### config.mk
export PLATFORM = ihp-sg13g2
export DESIGN_NAME = inst_cache
export DESIGN_NICKNAME = d
export VERILOG_FILES = /design/src/rtl/inst_cache.sv
export SDC_FILE = /design/constraint.sdc
export NUM_CORES = 2
export LEC_CHECK = 0
export BUFFER_PORTS_ARGS = -buffer_cell sg13g2_buf_2
export CAP_MARGIN = 10
export CORE_ASPECT_RATIO = 1.25
export CORE_MARGIN = 18
export CORE_UTILIZATION = 63
export CTS_BUF_LIST = sg13g2_buf_4 sg13g2_buf_8
export DETAILED_ROUTE_END_ITERATION = 12
export PLACE_DENSITY = 0.94
export SLEW_MARGIN = 20
export SYNTH_ARGS = -nofsm -noshare
export SYNTH_HDL_FRONTEND = slang
export SYNTH_SLANG_ARGS = --single-unit
### constraint.sdc
create_clock -name clk -period 2.5 [get_ports clk]
set_input_delay 0.5 -clock clk [delete_from_list [all_inputs] [get_ports clk]]
set_output_delay 0.5 -clock clk [all_outputs]
set_load 0.02 [all_outputs]
### src/rtl/inst_cache.sv
// Direct-mapped, read-only instruction cache: one fetch at a time from the core,
// refilling a 32-byte line from memory as a 4-beat 64-bit burst on a miss.
module inst_cache #(
   parameter int S_INDEX = 3
) (
   input  logic        clk,
   input  logic        rst,
   input  logic        inst_read,
   input  logic [31:0] inst_addr,
   output logic [31:0] inst_rdata,
   output logic        inst_resp,
   output logic [31:0] pmem_address,
   output logic        pmem_read,
   input  logic [63:0] pmem_rdata,
   input  logic        pmem_resp,
   output logic [1:0]  dbg_state
);

   localparam int S_OFFSET = 5;
   localparam int S_TAG    = 32 - S_INDEX - S_OFFSET;
   localparam int SETS     = 1 << S_INDEX;

   typedef enum logic [1:0] {IDLE, CHECK, FILL, RESP} state_t;

   // Handshake: the core raises inst_read and holds it until the single-cycle
   // inst_resp pulse; the address is captured only on the IDLE accept edge.
   state_t            state_q, state_d;
   logic [31:2]       req_addr_q, req_addr_d;
   logic [1:0]        beat_q, beat_d;
   logic [SETS-1:0]   valid_q;
   logic [S_TAG-1:0]  tag_q [SETS];
   logic [255:0]      data_q [SETS];

   logic [S_INDEX-1:0] idx;
   logic [S_TAG-1:0]   req_tag;
   logic [2:0]         word_sel;
   logic               hit;
   logic [31:0]        line_word;
   logic               fill_we;
   logic               fill_last;
   logic               unused_addr_bits;

   assign unused_addr_bits = ^inst_addr[1:0];

   assign idx       = req_addr_q[S_INDEX+4:5];
   assign req_tag   = req_addr_q[31:S_INDEX+5];
   assign word_sel  = req_addr_q[4:2];
   assign hit       = valid_q[idx] && (tag_q[idx] == req_tag);
   assign line_word = data_q[idx][32*word_sel +: 32];
   assign dbg_state = state_q;

   always_comb begin
      state_d      = state_q;
      req_addr_d   = req_addr_q;
      beat_d       = beat_q;
      inst_resp    = 1'b0;
      inst_rdata   = 32'h0;
      pmem_read    = 1'b0;
      pmem_address = 32'h0;
      fill_we      = 1'b0;
      fill_last    = 1'b0;
      case (state_q)
         IDLE: begin
            if (inst_read) begin
               req_addr_d = inst_addr[31:2];
               state_d    = CHECK;
            end
         end
         CHECK: begin
            if (hit) begin
               inst_resp  = 1'b1;
               inst_rdata = line_word;
               state_d    = IDLE;
            end else begin
               beat_d  = 2'd0;
               state_d = FILL;
            end
         end
         FILL: begin
            pmem_read    = 1'b1;
            pmem_address = {req_addr_q[31:5], 5'b0};
            if (pmem_resp) begin
               fill_we = 1'b1;
               beat_d  = beat_q + 2'd1;
               if (beat_q == 2'd3) begin
                  fill_last = 1'b1;
                  state_d   = RESP;
               end
            end
         end
         RESP: begin
            inst_resp  = 1'b1;
            inst_rdata = line_word;
            state_d    = IDLE;
         end
         default: state_d = IDLE;
      endcase
      // Reset is synchronous, so quiet the outputs and array writes while it is asserted.
      if (!rst) begin
         inst_resp    = 1'b0;
         inst_rdata   = 32'h0;
         pmem_read    = 1'b0;
         pmem_address = 32'h0;
         fill_we      = 1'b0;
         fill_last    = 1'b0;
      end
   end

   always_ff @(posedge clk) begin
      if (!rst) begin
         state_q    <= IDLE;
         req_addr_q <= '0;
         beat_q     <= 2'd0;
         valid_q    <= '0;
      end else begin
         state_q    <= state_d;
         req_addr_q <= req_addr_d;
         beat_q     <= beat_d;
         if (fill_last) valid_q[idx] <= 1'b1;
      end
   end

   always_ff @(posedge clk) begin
      if (fill_we) data_q[idx][64*beat_q +: 64] <= pmem_rdata;
      if (fill_last) tag_q[idx] <= req_tag;
   end

endmodule

==> qor.csv <==
metric;value;unit
ff2ff_path_depth;7;
drtPass1Iterations;5;
drcViolationCount;0;
seq_area;112000;um^2
ios;168;
clkTransAtPathRegs;0.03;ns
grt_pass1_wl;643000;um
nFillCells;10118;
grt_usage;0.162;
start_kind;flip-flop;
metal2Wirelength;241000;um
reg2reg_from;dbg_state[1];
tap_cells;0;
crit_arrival;2.91;ns
critPathBufInv;10;
area_delta_synth_final;15.4;%
start_util;0.633;
p_leak;6950;nW
postCtsHoldBufs;0;
netlist_area;193000;um^2
rsz0062_at_grt;yes;
maxCapViolCount;0;
violations;max-fanout violations, negative setup slack;
cts.sinks;2285;
path_delay_family;buffers and inverters;
cp-end-kind;output pin;
syn_avg_cell_area;29.9;um^2
worst_slack;-0.908;ns
drv_fanout;1;
outcome;finished, violations left;
route.metal4.wl;41400;um
fin_skew;0.0389;ns
critical_path.slowest_cell;nor4_2;
path_class;flip-flop to output pin;
grt_antenna_before_repair;5;
timing.final.crit_share;1.36;
worst_ep_required_time;2.00;ns
hold_viol_final;0;
holdWs;0.167;ns
report.power.total;77.6;mW
slowest_delay;0.29;ns
stdcell_count;9638;
vias;70132;
wl_per_cell;47.1;um
grt_max_degree;17;
worstMarginPinSlew;0.890;ns
die_width;531;um
crit_top_cell;buf_8;
cp.depth;17;
wirelength;454000;um
die_h;655;um
multiInputGateArea;71600;um^2
yosys_warnings;1;
dp_hpwl;278000;um
crit_chain;buf_8, buf_16, buf_16, buf_8, mux2_1, mux4_1, xnor2_1, nand4_1, nor4_2, buf_2, a22oi_1, buf_8, buf_8, buf_16, buf_8, nor2_2, buf_8;
layout_commonest_cell;mux2_1;
crit_path_end;inst_rdata[19];
drv_slew;0;
overflow;0;
port-buffer-count;160;
powerDensity;349;nW/um^2
clk_latency;0.54;ns
r2r-end;data_q[4][178];
dpl_cell_area;212000;um^2
max_freq;293;MHz
cts_max_level;6;
cts_tree;built;
yosysSeqAreaShare;0.580;
dpl.cell_count;9224;
final-setup-viol-count;33;
fin_nets;9701;
drive_above_1_share;0.105;
antenna_left;0;
period_needed;3.41;ns
synth_cells;6459;
synth_ff_type;dfrbpq_1;
cts-root-buf;buf_8;
drt-vias-per-instance;7.28;
irDropWorstVdd;4.32;mV
numCtsBuffers;368;
place_congestion;0.478;
final_cell_mix;mux2_1, tiehi, dfrbpq_1;
design_area;223000;um^2
clk_path_buf_depth;4;
wl_metal3;171000;um
ys_ff_latch;2285;
row_count;163;
hold_class;input port to flip-flop;
yosysUniqueCellTypes;31;
slew_headroom;0.645;
dieArea;347000;um^2
core;305000;um^2
path_max_fanout;8;
grt_pass1_vias;70657;
reg2reg_slack;0.18;ns
drt_iter0_drc;5847;
==> metrics by stage <==
stage          TNS (ns)  utilization  setup WS (ns)
6_report         -27.39        0.731         -0.908
5_1_grt          -33.93        0.731          -1.11
4_1_cts          -29.41        0.729         -0.964
3_5_place_dp     -15.65        0.696         -0.611
3_3_place_gp      -7.51        0.696         -0.356
2_1_floorplan         0            -          0.399
==> cell usage after synthesis (13+ instances only) <==
cell         n  area [um^2]
a21oi_1     42          381
nand2b_1    51          463
xnor2_1     24          348
dfrbpq_1  2285       112000
mux2_1    2324        42200
o21ai_1     26          236
and2_1      32          290
nor2b_1     13          118
buf_4      152         2210
nor2_2      23          250
buf_8      117         2760
nand2_1     53          385
buf_1      370         2690
nand3_1     24          218
buf_2      135         1220
a22oi_1     31          336
nor2_1      24          174
mux4_1     674        25700
==> logic make-up (layout without fill, tap and decap cells) <==
family / after synthesis / in the layout / share of synthesized area
AOI/OAI and AO/OA: 110 / 110 / 0.00577
other: 2 / 2292 / 0.0000753
buffers and inverters: 795 / 1684 / 0.0485
DFF: 2285 / 2285 / 0.580
and+or+nand+nor: 243 / 243 / 0.0114
xor gates and xnor gates: 26 / 26 / 0.00196
muxes: 2998 / 2998 / 0.352
==> power breakdown <==
part	switching (mW)	total, mW	internal, mW
registers	0.362	50.8	50.4
clock network	10.0	22.0	11.9
logic	2.28	4.82	2.54
total	12.7	77.6	64.9
==> registers in the layout (all words and copies together), names as in the netlist, named ones only <==
signal      count
req_addr_q     30
data_q       2048
tag_q         192
dbg_state       2
valid_q         8
beat_q          2
==> worst min-delay path, cell delays in order <==
cell,delay [ns]
buf_2,0.06
nand2_1,0.03
a21oi_1,0.05
==> worst min path at each step <==
stage / start / end / slack (ns) / cells after the start
2_1_floorplan: data_q[6][100] / data_q[6][100] / 0.30 / 1
3_3_place_gp: data_q[4][178] / data_q[4][178] / 0.31 / 1
3_5_place_dp: data_q[2][125] / data_q[2][125] / 0.31 / 1
4_1_cts: inst_addr[17] / req_addr_q[17] / 0.05 / 3
5_1_grt: inst_addr[18] / req_addr_q[18] / 0.05 / 3
6_report: inst_addr[12] / req_addr_q[12] / 0.17 / 3
==> routing by layer <==
layer,vias up,track usage,part of all wire
Metal1,30538,-,-
Metal2,35343,0.424,0.53
Metal3,4190,0.219,0.38
Metal4,61,0.0268,0.091
Metal5,-,0.0000971,0.0011
==> layout make-up <==
cell class / count / share of cell area
antenna: 2 / 0.0000489
tie: 2290 / 0.0747
sequential: 2285 / 0.503
timing repair buffer: 1267 / 0.0575
inverter: 12 / 0.000351
clock buffer: 404 / 0.0428
clock inverter: 1 / 0.0000326
multi-input combinational: 3377 / 0.322
==> timing repair <==
item	CTS	global route
cloned	0	0
hold endpoints to repair	0	0
gates resized for setup	68	40
setup buffers	6	6
pin swaps	11	11
setup endpoints to repair	41	41
Power figures use the tool's default switching activity.
